$ cat config.mk
export PLATFORM = asap7
export DESIGN_NAME = alu_branch_decode
export DESIGN_NICKNAME = d
export VERILOG_FILES = /design/src/rtl/alu_branch_pkg.sv /design/src/rtl/instr_fields.sv /design/src/rtl/alu_branch_decode.sv
export SDC_FILE = /design/constraint.sdc
export NUM_CORES = 1
export LEC_CHECK = 0
export ABC_AREA = 1
export BUFFER_PORTS_ARGS = -buffer_cell BUFx3_ASAP7_75t_R
export CAP_MARGIN = 20
export CORE_MARGIN = 1.2
export CORE_UTILIZATION = 60
export CORNER = TC
export DETAILED_ROUTE_END_ITERATION = 7
export GPL_ROUTABILITY_DRIVEN = 1
export GPL_TIMING_DRIVEN = 1
export MAX_ROUTING_LAYER = M5
export PLACE_DENSITY = 0.83
export SLEW_MARGIN = 20
export SYNTH_ARGS = -nofsm -noshare
export SYNTH_HDL_FRONTEND = slang
export SYNTH_SLANG_ARGS = --single-unit
$ cat constraint.sdc
# times in ps, capacitances in fF
create_clock -name clk -period 710 [get_ports clk]
set_input_delay 106.5 -clock clk [delete_from_list [all_inputs] [get_ports clk]]
set_output_delay 106.5 -clock clk [all_outputs]
set_load 2 [all_outputs]
$ cat src/rtl/alu_branch_pkg.sv
// rtl/alu_branch_pkg.sv - shared widths, field positions and opcode/funct codes
package alu_branch_pkg;

    localparam int ADDRESS_WIDTH_DEFAULT = 5;
    localparam int DATA_SIZE_DEFAULT     = 32;
    localparam int INSTR_WIDTH           = 32;

    localparam int OPCODE_W = 6;
    localparam int REG_W    = 5;
    localparam int SHIFT_W  = 5;
    localparam int FUNCT_W  = 6;
    localparam int IMM_W    = 16;
    localparam int JUMP_W   = 26;

    localparam int OPCODE_LSB = 26;
    localparam int RS_LSB     = 21;
    localparam int RT_LSB     = 16;
    localparam int RD_LSB     = 11;
    localparam int SHIFT_LSB  = 6;
    localparam int FUNCT_LSB  = 0;
    localparam int IMM_LSB    = 0;
    localparam int JUMP_LSB   = 0;

    localparam logic [OPCODE_W-1:0] OP_RTYPE = 6'd0;
    localparam logic [OPCODE_W-1:0] OP_ADDI  = 6'd1;
    localparam logic [OPCODE_W-1:0] OP_ANDI  = 6'd2;
    localparam logic [OPCODE_W-1:0] OP_ORI   = 6'd3;
    localparam logic [OPCODE_W-1:0] OP_BEQ   = 6'd4;
    localparam logic [OPCODE_W-1:0] OP_BNE   = 6'd5;
    localparam logic [OPCODE_W-1:0] OP_BGT   = 6'd6;
    localparam logic [OPCODE_W-1:0] OP_BGE   = 6'd7;
    localparam logic [OPCODE_W-1:0] OP_J     = 6'd8;
    localparam logic [OPCODE_W-1:0] OP_JR    = 6'd9;
    localparam logic [OPCODE_W-1:0] OP_JAL   = 6'd10;
    localparam logic [OPCODE_W-1:0] OP_SLT   = 6'd11;
    localparam logic [OPCODE_W-1:0] OP_SLTI  = 6'd12;
    localparam logic [OPCODE_W-1:0] OP_LW    = 6'd13;
    localparam logic [OPCODE_W-1:0] OP_SW    = 6'd14;

    localparam logic [FUNCT_W-1:0] FN_SLL = 6'h00;
    localparam logic [FUNCT_W-1:0] FN_SRL = 6'h02;
    localparam logic [FUNCT_W-1:0] FN_SRA = 6'h03;
    localparam logic [FUNCT_W-1:0] FN_ADD = 6'h20;
    localparam logic [FUNCT_W-1:0] FN_SUB = 6'h22;
    localparam logic [FUNCT_W-1:0] FN_AND = 6'h24;
    localparam logic [FUNCT_W-1:0] FN_OR  = 6'h25;
    localparam logic [FUNCT_W-1:0] FN_XOR = 6'h26;
    localparam logic [FUNCT_W-1:0] FN_NOR = 6'h27;
    localparam logic [FUNCT_W-1:0] FN_SLT = 6'h2A;

endpackage

$ cat src/rtl/instr_fields.sv
// rtl/instr_fields.sv - combinational split of an instruction word into its fields
module instr_fields
    import alu_branch_pkg::*;
(
    input  logic [INSTR_WIDTH-1:0] instruction,
    output logic [OPCODE_W-1:0]    opcode,
    output logic [REG_W-1:0]       rs,
    output logic [REG_W-1:0]       rt,
    output logic [REG_W-1:0]       rd,
    output logic [SHIFT_W-1:0]     shift,
    output logic [FUNCT_W-1:0]     funct,
    output logic [IMM_W-1:0]       imm,
    output logic [JUMP_W-1:0]      jump
);

    assign opcode = instruction[OPCODE_LSB +: OPCODE_W];
    assign rs     = instruction[RS_LSB     +: REG_W];
    assign rt     = instruction[RT_LSB     +: REG_W];
    assign rd     = instruction[RD_LSB     +: REG_W];
    assign shift  = instruction[SHIFT_LSB  +: SHIFT_W];
    assign funct  = instruction[FUNCT_LSB  +: FUNCT_W];
    assign imm    = instruction[IMM_LSB    +: IMM_W];
    assign jump   = instruction[JUMP_LSB   +: JUMP_W];

endmodule

$ cat src/rtl/alu_branch_decode.sv
// rtl/alu_branch_decode.sv - decode, ALU result, conditional branch target and registered ALU result
module alu_branch_decode
    import alu_branch_pkg::*;
#(
    parameter int ADDRESS_WIDTH = ADDRESS_WIDTH_DEFAULT,
    parameter int DATA_SIZE     = DATA_SIZE_DEFAULT
)
(
    input  logic                     clk,
    input  logic                     rst,
    input  logic [INSTR_WIDTH-1:0]   instruction,
    input  logic [ADDRESS_WIDTH:0]   pc,
    input  logic [DATA_SIZE-1:0]     rs_data,
    input  logic [DATA_SIZE-1:0]     rt_data,
    input  logic [DATA_SIZE-1:0]     rd_data,
    output logic [OPCODE_W-1:0]      opcode,
    output logic [REG_W-1:0]         rs,
    output logic [REG_W-1:0]         rt,
    output logic [REG_W-1:0]         rd,
    output logic [SHIFT_W-1:0]       shift,
    output logic [FUNCT_W-1:0]       funct,
    output logic [IMM_W-1:0]         imm,
    output logic [JUMP_W-1:0]        jump,
    output logic [DATA_SIZE-1:0]     alu_out,
    output logic [ADDRESS_WIDTH:0]   next_pc,
    output logic                     branch_taken,
    output logic [DATA_SIZE-1:0]     alu_q
);

    logic [DATA_SIZE-1:0] imm_sext;
    logic [DATA_SIZE-1:0] imm_zext;
    logic [DATA_SIZE-1:0] sra_result;

    instr_fields u_fields (
        .instruction (instruction),
        .opcode      (opcode),
        .rs          (rs),
        .rt          (rt),
        .rd          (rd),
        .shift       (shift),
        .funct       (funct),
        .imm         (imm),
        .jump        (jump)
    );

    assign imm_sext   = {{(DATA_SIZE-IMM_W){imm[IMM_W-1]}}, imm};
    assign imm_zext   = {{(DATA_SIZE-IMM_W){1'b0}}, imm};
    assign sra_result = $unsigned($signed(rt_data) >>> shift);

    always_comb begin
        alu_out = '0;
        case (opcode)
            OP_RTYPE: begin
                case (funct)
                    FN_ADD:  alu_out = rs_data + rt_data;
                    FN_SUB:  alu_out = rs_data - rt_data;
                    FN_AND:  alu_out = rs_data & rt_data;
                    FN_OR:   alu_out = rs_data | rt_data;
                    FN_XOR:  alu_out = rs_data ^ rt_data;
                    FN_NOR:  alu_out = ~(rs_data | rt_data);
                    FN_SLL:  alu_out = rt_data << shift;
                    FN_SRL:  alu_out = rt_data >> shift;
                    FN_SRA:  alu_out = sra_result;
                    FN_SLT:  alu_out = {{(DATA_SIZE-1){1'b0}}, (rs_data < rt_data)};
                    default: alu_out = '0;
                endcase
            end
            OP_ADDI: alu_out = rs_data + imm_sext;
            OP_ANDI: alu_out = rs_data & imm_zext;
            OP_ORI:  alu_out = rs_data | imm_zext;
            OP_SLT:  alu_out = {{(DATA_SIZE-1){1'b0}}, (rs_data < rt_data)};
            OP_SLTI: alu_out = {{(DATA_SIZE-1){1'b0}}, (rs_data < imm_zext)};
            // Memory ops use rd_data as the base register, not rs_data.
            OP_LW, OP_SW: alu_out = rd_data + imm_sext;
            OP_J, OP_JR, OP_JAL: alu_out = '0;
            default: alu_out = '0;
        endcase
    end

    always_comb begin
        branch_taken = 1'b0;
        case (opcode)
            OP_BEQ:  branch_taken = (rd_data == rs_data);
            OP_BNE:  branch_taken = (rd_data != rs_data);
            OP_BGT:  branch_taken = ($signed(rd_data) >  $signed(rs_data));
            OP_BGE:  branch_taken = ($signed(rd_data) >= $signed(rs_data));
            default: branch_taken = 1'b0;
        endcase
    end

    // Only the low PC-width bits of imm form the offset, so the target wraps.
    assign next_pc = branch_taken ? (pc + imm[ADDRESS_WIDTH:0]) : pc;

    always_ff @(posedge clk) begin
        if (rst) begin
            alu_q <= '0;
        end else begin
            alu_q <= alu_out;
        end
    end

endmodule

$ cat asap7_excerpts/config.mk
# Some lines of asap7/config.mk
# The design's config.mk overrides what is set with ?=.
export DONT_USE_CELLS          = *x1p*_ASAP7* *xp*_ASAP7*
export DONT_USE_CELLS          += SDF* ICG*
export MIN_ROUTING_LAYER       ?= M2
export MIN_CLK_ROUTING_LAYER   ?= M4
export MAX_ROUTING_LAYER       ?= M7
$ cat asap7_excerpts/tech.lef
# Some lines of asap7/lef/asap7_tech_1x_201209.lef
LAYER M2
  TYPE ROUTING ;
  DIRECTION HORIZONTAL ;
  WIDTH 0.018 ;
  PITCH 0.045 0.036 ;
END M2
LAYER M3
  TYPE ROUTING ;
  DIRECTION VERTICAL ;
  PITCH 0.036 ;
  WIDTH 0.018 ;
END M3
LAYER M4
  TYPE ROUTING ;
  DIRECTION HORIZONTAL ;
  PITCH 0.048 ;
  WIDTH 0.024 ;
END M4
LAYER M5
  TYPE ROUTING ;
  DIRECTION VERTICAL ;
  PITCH 0.048 ;
  WIDTH 0.024 ;
END M5
LAYER M6
  TYPE ROUTING ;
  DIRECTION HORIZONTAL ;
  PITCH 0.064 ;
  WIDTH 0.032 ;
END M6
LAYER M7
  TYPE ROUTING ;
  DIRECTION VERTICAL ;
  PITCH 0.064 ;
  WIDTH 0.032 ;
  TYPE ROUTING ;
  DIRECTION VERTICAL ;
END M7
# Some lines of asap7/lef/asap7sc7p5t_28_R_1x_220121a.lef
SITE asap7sc7p5t
  CLASS CORE ;
  SIZE 0.054 BY 0.270 ;
END asap7sc7p5t
$ cat asap7_excerpts/setRC.tcl
# Some lines of asap7/setRC.tcl
# Resistance in kohm and capacitance in fF, per um of wire. Final timing uses extracted values instead.
set_layer_rc -layer M2 -resistance 4.62311E-02 -capacitance 1.84542E-01
set_layer_rc -layer M3 -resistance 3.63251E-02 -capacitance 1.53955E-01
set_layer_rc -layer M4 -resistance 2.03083E-02 -capacitance 1.89434E-01
set_layer_rc -layer M5 -resistance 1.93005E-02 -capacitance 1.71593E-01
set_layer_rc -layer M6 -resistance 1.18619E-02 -capacitance 1.76146E-01
set_layer_rc -layer M7 -resistance 1.25311E-02 -capacitance 1.47030E-01
set_wire_rc -signal -resistance 3.23151E-02 -capacitance 1.73323E-01
set_wire_rc -clock -resistance 5.13971E-02 -capacitance 1.44549E-01
$ cat asap7_excerpts/cells.lib
/* Parts of the Liberty data used for synthesis and timing (excerpt, values as in the source).
   Cells: for some kinds of gate, the type with the most instances after synthesis (run 1). Some
   cells of the worst setup path after synthesis (run 1) are included. Some of that path's arcs have
   their delay table, with only the index points near the path's slews and loads. Where several
   tables fit an arc's edges, the slowest sets its delay; tables that set no delay on this path are
   left out. Further tables are examples, with their first few index points only. All files have the
   units and conditions of the first. Everything else is left out. */
/* asap7/lib/NLDM/asap7sc7p5t_AO_RVT_TT_nldm_211120.lib.gz */
library (asap7sc7p5t_AO_RVT_TT_nldm_211120) {
  delay_model : table_lookup;
  capacitive_load_unit (1,ff);
  leakage_power_unit : "1pW";
  time_unit : "1ps";
  voltage_unit : "1V";
  input_threshold_pct_fall : 50;
  input_threshold_pct_rise : 50;
  nom_temperature : 25;
  nom_voltage : 0.7;
  output_threshold_pct_fall : 50;
  output_threshold_pct_rise : 50;
  slew_lower_threshold_pct_fall : 10;
  slew_lower_threshold_pct_rise : 10;
  slew_upper_threshold_pct_fall : 90;
  slew_upper_threshold_pct_rise : 90;
  operating_conditions (PVT_0P7V_25C) {
    process : 1;
    temperature : 25;
    voltage : 0.7;
  }
  lu_table_template (delay_template_7x7_x1) {
    variable_1 : input_net_transition;
    variable_2 : total_output_net_capacitance;
  }
  power_lut_template (power_template_7x7_x1) {
    variable_1 : input_transition_time;
    variable_2 : total_output_net_capacitance;
  }
  cell (AOI21x1_ASAP7_75t_R) {
    area : 0.11664;
    leakage_power () {
      value : 126.959;
    }
    pin (Y) {
      direction : output;
      function : "(!A1 * !B) + (!A2 * !B)";
      max_capacitance : 23.04;
      timing () {
        related_pin : "A1";
        timing_sense : negative_unate;
        timing_type : combinational;
        cell_fall (delay_template_7x7_x1) {
          index_1 ("20, 40, 80");
          index_2 ("2.88, 5.76");
          values ( \
            "19.2206, 27.3657", \
            "25.0564, 34.2292", \
            "32.6864, 45.0458" \
          );
        }
      }
      internal_power () {
        related_pin : "B";
        when : "(!A1 * !A2)";
        rise_power (power_template_7x7_x1) {
          index_1 ("5, 10");
          index_2 ("0.36, 0.72");
          values ( \
            "0.253657, 0.257604", \
            "0.247912, 0.252821" \
          );
        }
      }
    }
    pin (A1) {
      direction : input;
      capacitance : 1.11252;
    }
    pin (A2) {
      direction : input;
      capacitance : 0.963289;
    }
    pin (B) {
      direction : input;
      capacitance : 1.13437;
    }
  }
}
/* asap7/lib/NLDM/asap7sc7p5t_INVBUF_RVT_TT_nldm_220122.lib.gz */
library (asap7sc7p5t_INVBUF_RVT_TT_nldm_211120) {
  cell (INVx1_ASAP7_75t_R) {
    area : 0.04374;
    leakage_power () {
      value : 51.1588;
    }
    pin (Y) {
      direction : output;
      function : "!A";
      max_capacitance : 46.08;
    }
    pin (A) {
      direction : input;
      capacitance : 0.619928;
    }
  }
}
/* asap7/lib/NLDM/asap7sc7p5t_OA_RVT_TT_nldm_211120.lib.gz */
library (asap7sc7p5t_OA_RVT_TT_nldm_211120) {
  lu_table_template (delay_template_7x7_x1) {
    variable_1 : input_net_transition;
    variable_2 : total_output_net_capacitance;
  }
  cell (OAI21x1_ASAP7_75t_R) {
    area : 0.11664;
    pin (Y) {
      direction : output;
      function : "(!A1 * !A2) + (!B)";
      max_capacitance : 46.08;
      timing () {
        related_pin : "A2";
        timing_sense : negative_unate;
        timing_type : combinational;
        cell_fall (delay_template_7x7_x1) {
          index_1 ("5, 10, 20");
          index_2 ("0.72, 1.44, 2.88");
          values ( \
            "7.93771, 10.0274, 14.1564", \
            "9.15038, 11.2579, 15.4091", \
            "11.1191, 13.4981, 17.8524" \
          );
        }
      }
    }
    pin (A1) {
      direction : input;
      capacitance : 1.1124;
    }
    pin (A2) {
      direction : input;
      capacitance : 0.952497;
    }
    pin (B) {
      direction : input;
      capacitance : 1.25069;
    }
  }
}
/* asap7/lib/NLDM/asap7sc7p5t_SIMPLE_RVT_TT_nldm_211120.lib.gz */
library (asap7sc7p5t_SIMPLE_RVT_TT_nldm_211120) {
  lu_table_template (delay_template_7x7_x1) {
    variable_1 : input_net_transition;
    variable_2 : total_output_net_capacitance;
  }
  power_lut_template (power_template_7x7_x1) {
    variable_1 : input_transition_time;
    variable_2 : total_output_net_capacitance;
  }
  cell (FAx1_ASAP7_75t_R) {
    area : 0.20412;
    pin (CON) {
      direction : output;
      function : "(!A * !B) + (!A * !CI) + (!B * !CI)";
      max_capacitance : 46.08;
      timing () {
        related_pin : "B";
        timing_sense : negative_unate;
        timing_type : combinational;
        when : "(!A * CI)";
        cell_rise (delay_template_7x7_x1) {
          index_1 ("20, 40");
          index_2 ("2.88, 5.76");
          values ( \
            "42.4856, 65.0766", \
            "48.8179, 71.462" \
          );
        }
      }
    }
    pin (SN) {
      direction : output;
      function : "(A * B * !CI) + (A * !B * CI) + (!A * B * CI) + (!A * !B * !CI)";
      max_capacitance : 46.08;
    }
    pin (A) {
      direction : input;
      capacitance : 1.82696;
    }
    pin (B) {
      direction : input;
      capacitance : 1.99671;
    }
    pin (CI) {
      direction : input;
      capacitance : 1.49446;
    }
  }
  cell (NAND2x1_ASAP7_75t_R) {
    area : 0.08748;
    leakage_power () {
      value : 91.2355;
    }
    pin (Y) {
      direction : output;
      function : "(!A) + (!B)";
      max_capacitance : 46.08;
      timing () {
        related_pin : "A";
        timing_sense : negative_unate;
        timing_type : combinational;
        cell_rise (delay_template_7x7_x1) {
          index_1 ("20, 40, 80");
          index_2 ("0.72, 1.44, 2.88, 5.76");
          values ( \
            "15.7507, 18.7545, 24.5881, 36.0576", \
            "21.3315, 25.3203, 32.1452, 43.7216", \
            "29.1912, 34.8475, 43.9521, 58.3469" \
          );
        }
      }
      internal_power () {
        related_pin : "B";
        rise_power (power_template_7x7_x1) {
          index_1 ("5, 10");
          index_2 ("0.72, 1.44, 2.88");
          values ( \
            "0.193895, 0.201608, 0.207855", \
            "0.186267, 0.19231, 0.1993" \
          );
        }
      }
    }
    pin (A) {
      direction : input;
      capacitance : 0.990183;
    }
    pin (B) {
      direction : input;
      capacitance : 0.990331;
    }
  }
  cell (NOR2x1_ASAP7_75t_R) {
    area : 0.08748;
    leakage_power () {
      value : 82.0628;
    }
    pin (Y) {
      direction : output;
      function : "(!A * !B)";
      max_capacitance : 46.08;
    }
    pin (A) {
      direction : input;
      capacitance : 1.00136;
    }
    pin (B) {
      direction : input;
      capacitance : 1.01718;
    }
  }
  cell (XOR2x2_ASAP7_75t_R) {
    area : 0.16038;
    pin (Y) {
      direction : output;
      function : "(A * !B) + (!A * B)";
      max_capacitance : 92.16;
      timing () {
        related_pin : "A";
        timing_sense : negative_unate;
        timing_type : combinational;
        when : "B";
        cell_rise (delay_template_7x7_x1) {
          index_1 ("10, 20");
          index_2 ("1.44, 2.88");
          values ( \
            "33.7981, 37.603", \
            "37.0541, 40.8184" \
          );
        }
      }
    }
    pin (A) {
      direction : input;
      capacitance : 0.920837;
    }
    pin (B) {
      direction : input;
      capacitance : 0.972031;
    }
  }
}
* The excerpt's cells in the synthesized netlist (run 1)
** Cells by type
- NAND2x1 :: count 584, total area 51.088 sq um
- NOR2x1 :: count 413, total area 36.129 sq um
- INVx1 :: count 412, total area 18.021 sq um
- AOI21x1 :: count 407, total area 47.472 sq um
- OAI21x1 :: count 329, total area 38.375 sq um
- XOR2x2 :: count 47, total area 7.538 sq um
- FAx1 :: count 7, total area 1.429 sq um
- other types (33) :: count 1142, total area 117.806 sq um
- all cells :: count 3341, total area 317.859 sq um

* Worst setup path after synthesis (run 1), arc by arc
Ideal clock, no wire load.
** Launch
- Kind :: input to output
- Input arrival :: 106.5 ps
** Arc by arc
- NOR2x1 :: arc A->Y, edges rise->fall, slew at the input 0.0 ps, fanout 4, load capacitance 2.60 fF, cell delay 13.5 ps, arrival at the output 120.0 ps
- NAND2x1 :: arc A->Y, edges fall->rise, slew at the input 22.6 ps, fanout 6, load capacitance 5.25 fF, cell delay 35.0 ps, arrival at the output 155.0 ps
- NOR2x1 :: arc B->Y, edges rise->fall, slew at the input 53.5 ps, fanout 3, load capacitance 1.70 fF, cell delay 23.1 ps, arrival at the output 178.1 ps
- BUFx3 :: arc A->Y, edges fall->fall, slew at the input 24.3 ps, fanout 10, load capacitance 8.29 fF, cell delay 32.2 ps, arrival at the output 210.3 ps
- BUFx3 :: arc A->Y, edges fall->fall, slew at the input 23.2 ps, fanout 10, load capacitance 10.03 fF, cell delay 33.8 ps, arrival at the output 244.2 ps
- NAND2x1 :: arc B->Y, edges fall->rise, slew at the input 26.9 ps, fanout 2, load capacitance 1.65 fF, cell delay 19.7 ps, arrival at the output 263.8 ps
- AOI21x1 :: arc A1->Y, edges rise->fall, slew at the input 22.3 ps, fanout 3, load capacitance 3.55 fF, cell delay 21.8 ps, arrival at the output 285.7 ps
- FAx1 :: arc B->CON, edges fall->rise, slew at the input 29.1 ps, fanout 3, load capacitance 2.98 fF, cell delay 46.1 ps, arrival at the output 331.8 ps
- INVx1 :: arc A->Y, edges rise->fall, slew at the input 71.4 ps, fanout 2, load capacitance 2.21 fF, cell delay 27.2 ps, arrival at the output 359.0 ps
- NAND3x1 :: arc B->Y, edges fall->rise, slew at the input 30.7 ps, fanout 1, load capacitance 0.96 fF, cell delay 22.0 ps, arrival at the output 381.0 ps
- AOI21x1 :: arc A2->Y, edges rise->fall, slew at the input 25.4 ps, fanout 2, load capacitance 1.92 fF, cell delay 15.8 ps, arrival at the output 396.7 ps
- NAND2x1 :: arc A->Y, edges fall->rise, slew at the input 20.5 ps, fanout 1, load capacitance 0.99 fF, cell delay 17.0 ps, arrival at the output 413.8 ps
- NAND2x1 :: arc B->Y, edges rise->fall, slew at the input 17.9 ps, fanout 4, load capacitance 3.15 fF, cell delay 17.8 ps, arrival at the output 431.6 ps
- INVx1 :: arc A->Y, edges fall->rise, slew at the input 24.4 ps, fanout 1, load capacitance 0.95 fF, cell delay 13.8 ps, arrival at the output 445.4 ps
- OAI21x1 :: arc A2->Y, edges rise->fall, slew at the input 15.4 ps, fanout 1, load capacitance 0.92 fF, cell delay 10.8 ps, arrival at the output 456.2 ps
- XOR2x2 :: arc A->Y, edges fall->rise, slew at the input 13.3 ps, fanout 1, load capacitance 0.99 fF, cell delay 33.7 ps, arrival at the output 489.9 ps
- NAND2x1 :: arc B->Y, edges rise->fall, slew at the input 11.1 ps, fanout 2, load capacitance 1.95 fF, cell delay 12.1 ps, arrival at the output 502.0 ps
- NAND2x1 :: arc B->Y, edges fall->rise, slew at the input 17.5 ps, fanout 1, load capacitance 2.00 fF, cell delay 18.1 ps, arrival at the output 520.1 ps
** End of the path
- Arrival time :: 520.1 ps
- Required time :: 603.5 ps
- Setup slack :: 83.4 ps

==> flow_metrics.env, run 1 <==
export IMPL_dieWidth_um=25.4
export IMPL_floorplan_rows=84
export IMPL_fin_cells=3563
export IMPL_post_route_cells_drive_above_1_share_pct=19.6
export IMPL_ios=281
export IMPL_seq_area_frac_synth_pct=2.94
export IMPL_vias=29700
export IMPL_ctsLongestPathBuffers=2
export IMPL_worst_setup_path_end_kind="output port"
export IMPL_final_common_cell="NAND2x1_ASAP7_75t_R"
export IMPL_start_util_pct=61.1
export IMPL_cts_resized=0
export IMPL_xor_and_xnor_fraction_of_the_mapped_netlist_area_pct=3.18
export IMPL_grt_remaining_overflow=0
export IMPL_worst_hold_path_type="primary input to flip-flop"
export IMPL_dp_hpwl_um=8680
export IMPL_maxCapViolations=0
export IMPL_die_area_um2=646
export IMPL_buffer_ports_inserted=250
export IMPL_register_with_the_most_flip_flops="alu_q"
export IMPL_synth_seq_cells=32
export IMPL_min_period_over_period_pct=96.1
export IMPL_dominantRegCellSynth="DFFHQNx1_ASAP7_75t_R"
export IMPL_gp_routability_congestion=0.836
export IMPL_critical_path_max_fanout=23
export IMPL_post_synth_cell_area_avg_um2=0.0951
export IMPL_final_setup_viol_count=0
export IMPL_via_count_of_the_first_global_routing_pass=25800
export IMPL_synth_warning_count=1
export IMPL_dp_cells=3556
export IMPL_worst_ep_arrival_time_ps=576
export IMPL_startpoint_type_of_the_worst_setup_path="primary input"
export IMPL_layout_cells_most_common_list="NAND2x1_ASAP7_75t_R, NOR2x1_ASAP7_75t_R, INVx1_ASAP7_75t_R"
export IMPL_report_final_hold_viol_count=0
export IMPL_worst_tran_pin_value_ps=190
export IMPL_maxSlewHeadroom_pct=40.6
export IMPL_finalNetCount=3538
export IMPL_hold_path_depth=2
export IMPL_firstDrtPassIters=4
export IMPL_tritoncts="built"
export IMPL_post_drt_wl_per_cell_um=2.82
export IMPL_ant_nets=0
export IMPL_p_per_area_nw_per_um2=1850
export IMPL_synth_compound_gate_area_share_pct=39.7
export IMPL_timing_setup_critical_path_class="primary input to output port"
export IMPL_grt_max_degree=71
export IMPL_flip_flop_count_of_the_largest_register_after_layout=32
export IMPL_postCtsSetupRepairBufs=0
export IMPL_final_max_slew_viol_count=0
export IMPL_cellLeakagePower_nw=274
export IMPL_synthesis_nets=3484
export IMPL_rsz0062_at_grt="false"
export IMPL_max_vdd_ir_drop_mv=1.46
export IMPL_clock_sinks=32
export IMPL_setup_tns_after_final_layout_ps=0
export IMPL_final_hold_worst_slack_ps=106
export IMPL_cts_hold_buffers_added=0
export IMPL_routed_wirelength_um=10000
export IMPL_root_buffer="BUFx8_ASAP7_75t_R"
export IMPL_netlist_area_um2=318
export IMPL_largest_regs="alu_q x32"
export IMPL_fmaxAchievable_mhz=1470
export IMPL_clkSlewWorstSetupHoldPaths_ps=17
export IMPL_detail_route_iter0_violations=794
export IMPL_drt_vias_per_instance=8.33
export IMPL_area_delta_synth_final_pct=4.72
export IMPL_core_area_um2=521
export IMPL_ys_types=40
export IMPL_post_route_drc_count=0
export IMPL_worst_ep_required_time_ps=604
export IMPL_synth_simple_area_share_pct=41.9
export IMPL_cts_max_level=2
export IMPL_layout_min_cycle_time_ps=683
export IMPL_asyncSetResetFlopFracSynth_pct=0
export IMPL_antenna_cells_inserted=0
export IMPL_run_status="completed"
export IMPL_number_of_buffers_inserted_during_clock_tree_synthesis=5
export IMPL_fin_total_pwr_w=0.000614
export IMPL_synth_comb_area_leader="simple AND/OR/NAND/NOR gates"
export IMPL_post_synthesis_share_of_cell_area_spent_on_full_adders_half_adders_and_majority_gates_pct=0.532
export IMPL_grt_first_pass_wirelength_um=14700
export IMPL_destination_of_the_worst_hold_path="alu_q[29]"
export IMPL_dieHeight_um=25.4
export IMPL_hp_start="rst"
export IMPL_syn_inst=3341
export IMPL_grt_use_total_pct=23.7
-- kinds of logic (layout without fill, tap and decap cells) --
family	count (synthesis)	in the layout
buf+inv	671	725
simple gates	1429	1429
fa+ha+maj	9	9
flops	32	32
compound gates	1137	1137
xor+xnor	63	63
-- area by class of cell --
| cell class | count | area, um^2 |
|---|---|---|
| clock buffer | 7 | 1.52 |
| fill | 2915 | 188 |
| inverter | 413 | 18.2 |
| multi-input combinational | 2638 | 271 |
| sequential | 32 | 9.33 |
| tap | 168 | 4.90 |
| timing repair buffer | 305 | 27.7 |
-- metrics by stage --
step                instance area (um^2)  worst slack [ps]  utilization (%)
detailed placement                   331              40.0             63.7
floorplan                            318              83.4                -
global placement                     331              44.3             63.7
global route                         333              17.4             63.9
CTS                                  333              39.5             63.9
finish                               333              27.5             63.9
-- layer usage --
| metal | global-route usage (%) | wire length (um) | part of all wire (%) |
|---|---|---|---|
| M7 | - | 0 | 0 |
| M2 | 40.8 | 2960 | 29 |
| M6 | - | 0 | 0 |
| M5 | 3.34 | 331 | 3.3 |
| M4 | 7.67 | 2050 | 20 |
| M3 | 36.6 | 4700 | 47 |
-- power breakdown --
group,switching [W],internal (W),leakage (nW)
combinational,0.000322,0.000169,265
sequential,0.000000286,0.0000552,7.02
clock,0.0000230,0.0000439,2.22
-- how the worst max path moves through the flow --
stage	from	endpoint	slack, ps
floorplan	instruction[30]	alu_out[16]	83
global placement	instruction[27]	alu_out[29]	44
detailed placement	instruction[27]	alu_out[29]	40
CTS	instruction[27]	alu_out[29]	39
global route	instruction[27]	alu_out[28]	17
finish	instruction[27]	alu_out[29]	27
-- worst max-delay path: stages --
cell and delay (ps):
BUFx3_ASAP7_75t_R 20, XNOR2x2_ASAP7_75t_R 45, INVx3_ASAP7_75t_R 13, BUFx3_ASAP7_75t_R 49
AOI21x1_ASAP7_75t_R 35, OAI21x1_ASAP7_75t_R 32, NAND2x1_ASAP7_75t_R 27, INVx1_ASAP7_75t_R 18
NAND2x1_ASAP7_75t_R 20, NOR2x1_ASAP7_75t_R 27, NAND2x1_ASAP7_75t_R 14, NOR2x1_ASAP7_75t_R 32
OAI21x1_ASAP7_75t_R 17, NAND2x1_ASAP7_75t_R 20, INVx1_ASAP7_75t_R 13, NAND2x1_ASAP7_75t_R 13
NAND2x1_ASAP7_75t_R 16, NAND2x1_ASAP7_75t_R 14, BUFx3_ASAP7_75t_R 23
-- synthesized netlist by cell type (47+ instances only) --
library cell,count,area [um^2]
OA21x2_ASAP7_75t_R,78,7.96
NOR2x1_ASAP7_75t_R,413,36.1
OAI21x1_ASAP7_75t_R,329,38.4
AND2x2_ASAP7_75t_R,168,14.7
BUFx2_ASAP7_75t_R,243,17.7
NAND3x1_ASAP7_75t_R,47,7.54
AOI21x1_ASAP7_75t_R,407,47.5
NOR3x1_ASAP7_75t_R,60,9.62
AO21x1_ASAP7_75t_R,242,21.2
INVx1_ASAP7_75t_R,412,18.0
XOR2x2_ASAP7_75t_R,47,7.54
AND3x1_ASAP7_75t_R,79,6.91
NAND2x1_ASAP7_75t_R,584,51.1
(Power assumes the default switching activity.)
==> run 2: changes to the inputs <==
--- a/config.mk
+++ b/config.mk
@@ -8,14 +8,17 @@
 export ABC_AREA = 1
 export BUFFER_PORTS_ARGS = -buffer_cell BUFx3_ASAP7_75t_R
 export CAP_MARGIN = 20
+export CELL_PAD_IN_SITES_DETAIL_PLACEMENT = 1
+export CELL_PAD_IN_SITES_GLOBAL_PLACEMENT = 2
+export CORE_ASPECT_RATIO = 1.2
 export CORE_MARGIN = 1.2
-export CORE_UTILIZATION = 60
+export CORE_UTILIZATION = 36
 export CORNER = TC
 export DETAILED_ROUTE_END_ITERATION = 7
 export GPL_ROUTABILITY_DRIVEN = 1
 export GPL_TIMING_DRIVEN = 1
 export MAX_ROUTING_LAYER = M5
-export PLACE_DENSITY = 0.83
+export PLACE_DENSITY_LB_ADDON = 0.1
 export SLEW_MARGIN = 20
 export SYNTH_ARGS = -nofsm -noshare
 export SYNTH_HDL_FRONTEND = slang
==> run 2 against run 1 <==
Maximum frequency rose by 1.8%; non-clock buffer count increased by 9; critical path type unchanged; routed wire length up 25%; sequential share of layout area about the same.
==> flow_metrics.env, run 2 (synthesized netlist as in run 1, its figures left out) <==
export IMPL_run_status="completed"
export IMPL_die_area_um2=1030
export IMPL_cts_hold_buffers_added=0
export IMPL_final_common_cell="NAND2x1_ASAP7_75t_R"
export IMPL_drt_vias_per_instance=7.91
export IMPL_ctsLongestPathBuffers=2
export IMPL_layout_min_cycle_time_ps=671
export IMPL_max_vdd_ir_drop_mv=1.52
export IMPL_worst_hold_path_type="primary input to flip-flop"
export IMPL_report_final_hold_viol_count=0
export IMPL_fmaxAchievable_mhz=1490
export IMPL_root_buffer="BUFx8_ASAP7_75t_R"
export IMPL_timing_setup_critical_path_class="primary input to output port"
export IMPL_rsz0062_at_grt="false"
export IMPL_dp_hpwl_um=11200
export IMPL_post_route_drc_count=0
export IMPL_core_area_um2=877
export IMPL_routed_wirelength_um=12500
export IMPL_ant_nets=0
export IMPL_ios=281
export IMPL_p_int_w=0.000257
export IMPL_number_of_buffers_inserted_during_clock_tree_synthesis=5
export IMPL_worst_ep_required_time_ps=604
export IMPL_worst_setup_path_end_kind="output port"
export IMPL_grt_remaining_overflow=0
export IMPL_maxSlewHeadroom_pct=43.9
export IMPL_finalNetCount=3547
export IMPL_final_setup_viol_count=0
export IMPL_postCtsSetupRepairBufs=0
export IMPL_via_count_of_the_first_global_routing_pass=27100
export IMPL_gp_routability_congestion=0.751
export IMPL_register_with_the_most_flip_flops="alu_q"
export IMPL_route_layer_m2_wl_um=4450
export IMPL_area_delta_synth_final_pct=6.04
export IMPL_maxCapViolations=0
export IMPL_power_clock_fraction_pct=9.3
export IMPL_layout_cells_most_common_list="NAND2x1_ASAP7_75t_R, NOR2x1_ASAP7_75t_R, INVx1_ASAP7_75t_R"
export IMPL_min_period_over_period_pct=94.5
export IMPL_grt_use_total_pct=18.4
export IMPL_final_hold_worst_slack_ps=103
export IMPL_wl_m4_um=665
export IMPL_startpoint_type_of_the_worst_setup_path="primary input"
export IMPL_seq_power_share_pct=9.1
export IMPL_worst_tran_pin_value_ps=180
export IMPL_floorplan_rows=120
export IMPL_post_drt_wl_per_cell_um=3.38
export IMPL_final_max_slew_viol_count=0
export IMPL_post_route_cells_drive_above_1_share_pct=19.9
export IMPL_switching_power_w=0.000354
export IMPL_antenna_cells_inserted=0
export IMPL_critical_path_max_fanout=9
export IMPL_vias=29300
export IMPL_tritoncts="built"
export IMPL_flip_flop_count_of_the_largest_register_after_layout=32
export IMPL_detail_route_iter0_violations=393
export IMPL_grt_max_degree=60
export IMPL_worst_ep_arrival_time_ps=564
export IMPL_power_combinational_fraction_pct=81.7
export IMPL_switching_share_pct=57.9
export IMPL_buffer_ports_inserted=250
export IMPL_cts_resized=0
export IMPL_firstDrtPassIters=4
export IMPL_setup_tns_after_final_layout_ps=0
export IMPL_dieWidth_um=29.5
export IMPL_grt_first_pass_wirelength_um=17500
export IMPL_m3_length_um=6830
export IMPL_cts_max_level=2
export IMPL_start_util_pct=36.3
export IMPL_p_per_area_nw_per_um2=1810
export IMPL_largest_regs="alu_q x32"
export IMPL_clock_sinks=32
export IMPL_cellLeakagePower_nw=274
export IMPL_dieHeight_um=35.0
export IMPL_clkSlewWorstSetupHoldPaths_ps=20
==> run 2: cell count changes in the layout (fill, tap and decap cells not counted), sizes merged <==
cell  before  now
BUF      312  321
INV      413  414
==> run 2: layer usage <==
layer | GRT usage, % | part of all wire, % | vias to the layer above
M7 | - | 0 | -
M6 | - | 0 | 0
M5 | 4.19 | 4.7 | 0
M4 | 1.40 | 5.3 | 282
M3 | 32.8 | 54 | 1265
M2 | 29.4 | 36 | 16800
M1 | - | - | 11000
==> run 2: worst paths after layout <==
check             depth (start not counted)            start          end  slack [ps]
hold / removal                            4      rs_data[28]    alu_q[28]         103
setup / recovery                         19  instruction[30]  alu_out[16]          39
==> run 2: critical path, cell delays in order <==
cell and delay (ps):
BUFx3_ASAP7_75t_R 15, NOR2x1_ASAP7_75t_R 18, NAND2x1_ASAP7_75t_R 28, NOR2x1_ASAP7_75t_R 22, BUFx3_ASAP7_75t_R 34, NAND2x1_ASAP7_75t_R 23
AOI21x1_ASAP7_75t_R 24, FAx1_ASAP7_75t_R 57, INVx1_ASAP7_75t_R 31, NAND3x1_ASAP7_75t_R 25, AOI21x1_ASAP7_75t_R 18, NAND2x1_ASAP7_75t_R 19
NAND2x1_ASAP7_75t_R 22, INVx1_ASAP7_75t_R 18, OAI21x1_ASAP7_75t_R 13, XOR2x2_ASAP7_75t_R 35, NAND2x1_ASAP7_75t_R 13, NAND2x1_ASAP7_75t_R 15
BUFx3_ASAP7_75t_R 23
==> run 2: power by group through the flow <==
stage / Combinational (W) / Clock [W] / Sequential [W]
global route: 0.000520 / 0.0000598 / 0.0000553
finish: 0.000499 / 0.0000565 / 0.0000554
CTS: 0.000498 / 0.0000583 / 0.0000554
global placement: 0.000494 / 0 / 0.0000572
detailed placement: 0.000498 / 0 / 0.0000573
floorplan: 0.000405 / 0 / 0.0000572
==> run 2: cell type report <==
cell class | count | area [um^2]
Clock buffer | 7 | 1.15
Clock inverter | 1 | 0.0729
Fill cell | 6259 | 539
Inverter | 413 | 18.2
Multi-Input combinational cell | 2638 | 271
Sequential cell | 32 | 9.33
Tap cell | 301 | 8.78
Timing Repair Buffer | 314 | 28.3
==> run 2: metrics by stage <==
step	setup WS, ps	total power (W)	utilization (%)	instance area [um^2]	instances
floorplan	83.4	0.000462	-	318	3341
global placement	49.7	0.000551	38.3	336	3698
CTS	42.1	0.000612	38.5	337	3706
detailed placement	42.5	0.000555	38.3	336	3698
global route	22.2	0.000635	38.5	337	3706
finish	39.3	0.000611	38.5	337	3706
==> run 3: changes to the inputs <==
--- a/config.mk
+++ b/config.mk
@@ -8,17 +8,15 @@
 export ABC_AREA = 1
 export BUFFER_PORTS_ARGS = -buffer_cell BUFx3_ASAP7_75t_R
 export CAP_MARGIN = 20
-export CELL_PAD_IN_SITES_DETAIL_PLACEMENT = 1
-export CELL_PAD_IN_SITES_GLOBAL_PLACEMENT = 2
 export CORE_ASPECT_RATIO = 1.2
 export CORE_MARGIN = 1.2
-export CORE_UTILIZATION = 36
+export CORE_UTILIZATION = 60
 export CORNER = TC
 export DETAILED_ROUTE_END_ITERATION = 7
 export GPL_ROUTABILITY_DRIVEN = 1
 export GPL_TIMING_DRIVEN = 1
 export MAX_ROUTING_LAYER = M5
-export PLACE_DENSITY_LB_ADDON = 0.1
+export PLACE_DENSITY = 0.83
 export SLEW_MARGIN = 20
 export SYNTH_ARGS = -nofsm -noshare
 export SYNTH_HDL_FRONTEND = slang
==> run 3 against run 2 <==
Utilization is 26 points higher; sequential power hardly changed; global-route usage is 4.1 points higher; worst hold slack better by 9.0 ps; sequential cell count stayed put; cell count is 3.5% lower; worst setup slack worse by 23 ps; die area is 37% lower; non-clock buffer count is 12 lower; total power is 0.62% lower; routed wire length is 23% lower; sequential share of layout area hardly changed; highest routed layer unchanged.
==> flow_metrics.env, run 3 (synthesized netlist as in run 1, its figures left out) <==
export IMPL_setup_tns_after_final_layout_ps=0
export IMPL_layout_cells_most_common_list="NAND2x1_ASAP7_75t_R, NOR2x1_ASAP7_75t_R, INVx1_ASAP7_75t_R"
export IMPL_ant_nets=0
export IMPL_cts_max_level=2
export IMPL_largest_regs="alu_q x32"
export IMPL_start_util_pct=61.1
export IMPL_grt_max_degree=58
export IMPL_worst_hold_path_type="primary input to flip-flop"
export IMPL_grt_first_pass_wirelength_um=14200
export IMPL_floorplan_rows=92
export IMPL_destination_of_the_worst_hold_path="alu_q[0]"
export IMPL_p_int_w=0.000269
export IMPL_cts_resized=0
export IMPL_critical_path_max_fanout=57
export IMPL_worst_ep_arrival_time_ps=588
export IMPL_grt_remaining_overflow=0
export IMPL_flip_flop_count_of_the_largest_register_after_layout=32
export IMPL_p_per_area_nw_per_um2=1820
export IMPL_ios=281
export IMPL_rsz0062_at_grt="false"
export IMPL_via_count_of_the_first_global_routing_pass=25900
export IMPL_min_period_over_period_pct=97.8
export IMPL_post_route_cells_drive_above_1_share_pct=19.5
export IMPL_final_max_slew_viol_count=0
export IMPL_hp_start="rst"
export IMPL_number_of_buffers_inserted_during_clock_tree_synthesis=5
export IMPL_finalNetCount=3535
export IMPL_cts_hold_buffers_added=0
export IMPL_postCtsSetupRepairBufs=0
export IMPL_fmaxAchievable_mhz=1440
export IMPL_post_route_drc_count=0
export IMPL_power_clock_fraction_pct=10.6
export IMPL_timing_setup_critical_path_class="primary input to output port"
export IMPL_antenna_cells_inserted=0
export IMPL_grt_use_total_pct=22.5
export IMPL_detail_route_iter0_violations=672
export IMPL_m3_length_um=5020
export IMPL_maxCapViolations=0
export IMPL_drt_vias_per_instance=8.23
export IMPL_max_vdd_ir_drop_mv=2.14
export IMPL_cellLeakagePower_nw=274
export IMPL_seq_power_share_pct=9.2
export IMPL_ctsLongestPathBuffers=2
export IMPL_fillers=2929
export IMPL_area_taken_by_flip_flops_and_latches_um2=9.33
export IMPL_die_area_um2=646
export IMPL_hold_path_depth=2
export IMPL_wl_m4_um=1420
export IMPL_post_drt_wl_per_cell_um=2.70
export IMPL_dieHeight_um=27.6
export IMPL_gp_routability_congestion=0.862
export IMPL_worst_ep_required_time_ps=604
export IMPL_startpoint_type_of_the_worst_setup_path="primary input"
export IMPL_firstDrtPassIters=4
export IMPL_tritoncts="built"
export IMPL_worst_setup_path_end_kind="output port"
export IMPL_routed_wirelength_um=9650
export IMPL_clock_sinks=32
export IMPL_switching_share_pct=55.7
export IMPL_clkSlewWorstSetupHoldPaths_ps=14
export IMPL_register_with_the_most_flip_flops="alu_q"
export IMPL_maxSlewHeadroom_pct=44.5
export IMPL_final_setup_viol_count=0
export IMPL_route_layer_m2_wl_um=2710
export IMPL_run_status="completed"
export IMPL_root_buffer="BUFx8_ASAP7_75t_R"
export IMPL_layout_min_cycle_time_ps=694
export IMPL_dieWidth_um=23.4
export IMPL_worst_tran_pin_value_ps=177
export IMPL_vias=29400
export IMPL_area_delta_synth_final_pct=4.88
export IMPL_place_worst_setup_slack_ps=39.6
export IMPL_final_common_cell="NAND2x1_ASAP7_75t_R"
export IMPL_buffer_ports_inserted=250
export IMPL_core_area_um2=520
export IMPL_report_final_hold_viol_count=0
export IMPL_dp_hpwl_um=8500
export IMPL_multi_input_comb_area_um2=271
export IMPL_switching_power_w=0.000338
export IMPL_power_combinational_fraction_pct=80.3
export IMPL_final_critical_path_setup_slack_ps=15.9
[run 3: cell types whose count changed in the layout (fill, tap and decap cells not counted), sizes merged]
cell  delta
BUF     -12
INV      -1
[run 3: layout make-up]
type,count,area share [%]
clock buffers,7,0.455
inverters,413,5.45
multi-input cells,2638,81.4
flip-flops and latches,32,2.80
well taps,184,1.61
repair buffers,302,8.31
[run 3: critical path, stage by stage]
cell and delay (ps):
BUFx3_ASAP7_75t_R 19, XNOR2x2_ASAP7_75t_R 43, INVx3_ASAP7_75t_R 13, NAND2x2_ASAP7_75t_R 19, BUFx24_ASAP7_75t_R 37, NAND2x1_ASAP7_75t_R 38, AOI21x1_ASAP7_75t_R 24, NOR2x1_ASAP7_75t_R 31
NAND2x1_ASAP7_75t_R 22, NOR2x1_ASAP7_75t_R 25, NAND2x1_ASAP7_75t_R 17, NOR2x1_ASAP7_75t_R 19, OAI21x1_ASAP7_75t_R 17, NAND2x1_ASAP7_75t_R 21, INVx1_ASAP7_75t_R 13, NAND2x1_ASAP7_75t_R 13
NAND2x1_ASAP7_75t_R 16, NAND2x1_ASAP7_75t_R 14, BUFx3_ASAP7_75t_R 23
[run 3: how the worst max path moves through the flow]
| stage | startpoint | endpoint | slack [ps] |
|---|---|---|---|
| 4_1_cts | instruction[26] | alu_out[29] | 40 |
| 6_report | instruction[27] | alu_out[28] | 16 |
| 5_1_grt | instruction[26] | alu_out[29] | 17 |
| 2_1_floorplan | instruction[30] | alu_out[16] | 83 |
| 3_5_place_dp | instruction[27] | alu_out[29] | 40 |
| 3_3_place_gp | instruction[26] | alu_out[29] | 51 |
[run 3: stage by stage]
stage	instance area, um^2	utilization (%)	std cells	hold WS [ps]	power, W
floorplan	318	-	3341	124	0.000462
detailed placement	332	63.8	3569	164	0.000537
CTS	333	64.1	3576	111	0.000600
global placement	332	63.8	3569	164	0.000533
finish	333	64.1	3576	112	0.000607
global route	333	64.1	3576	113	0.000624
[run 3: power groups by stage]
| stage | registers, W | logic, W | clock network [W] |
|---|---|---|---|
| final | 0.0000556 | 0.000487 | 0.0000642 |
| after global routing | 0.0000556 | 0.000503 | 0.0000660 |
| after CTS | 0.0000556 | 0.000480 | 0.0000643 |
| after detailed placement | 0.0000573 | 0.000480 | 0 |
| after global placement | 0.0000572 | 0.000476 | 0 |
| after floorplan | 0.0000572 | 0.000405 | 0 |
[run 3: layer usage]
layer  part of all wire (%)  vias up  global-route usage [%]
M7                        0        -                       -
M6                        0        0                       -
M5                      5.2        0                    5.12
M4                       15      356                    2.05
M3                       52     2612                    38.9
M2                       28    15500                    36.9
M1                        -    10900                       -
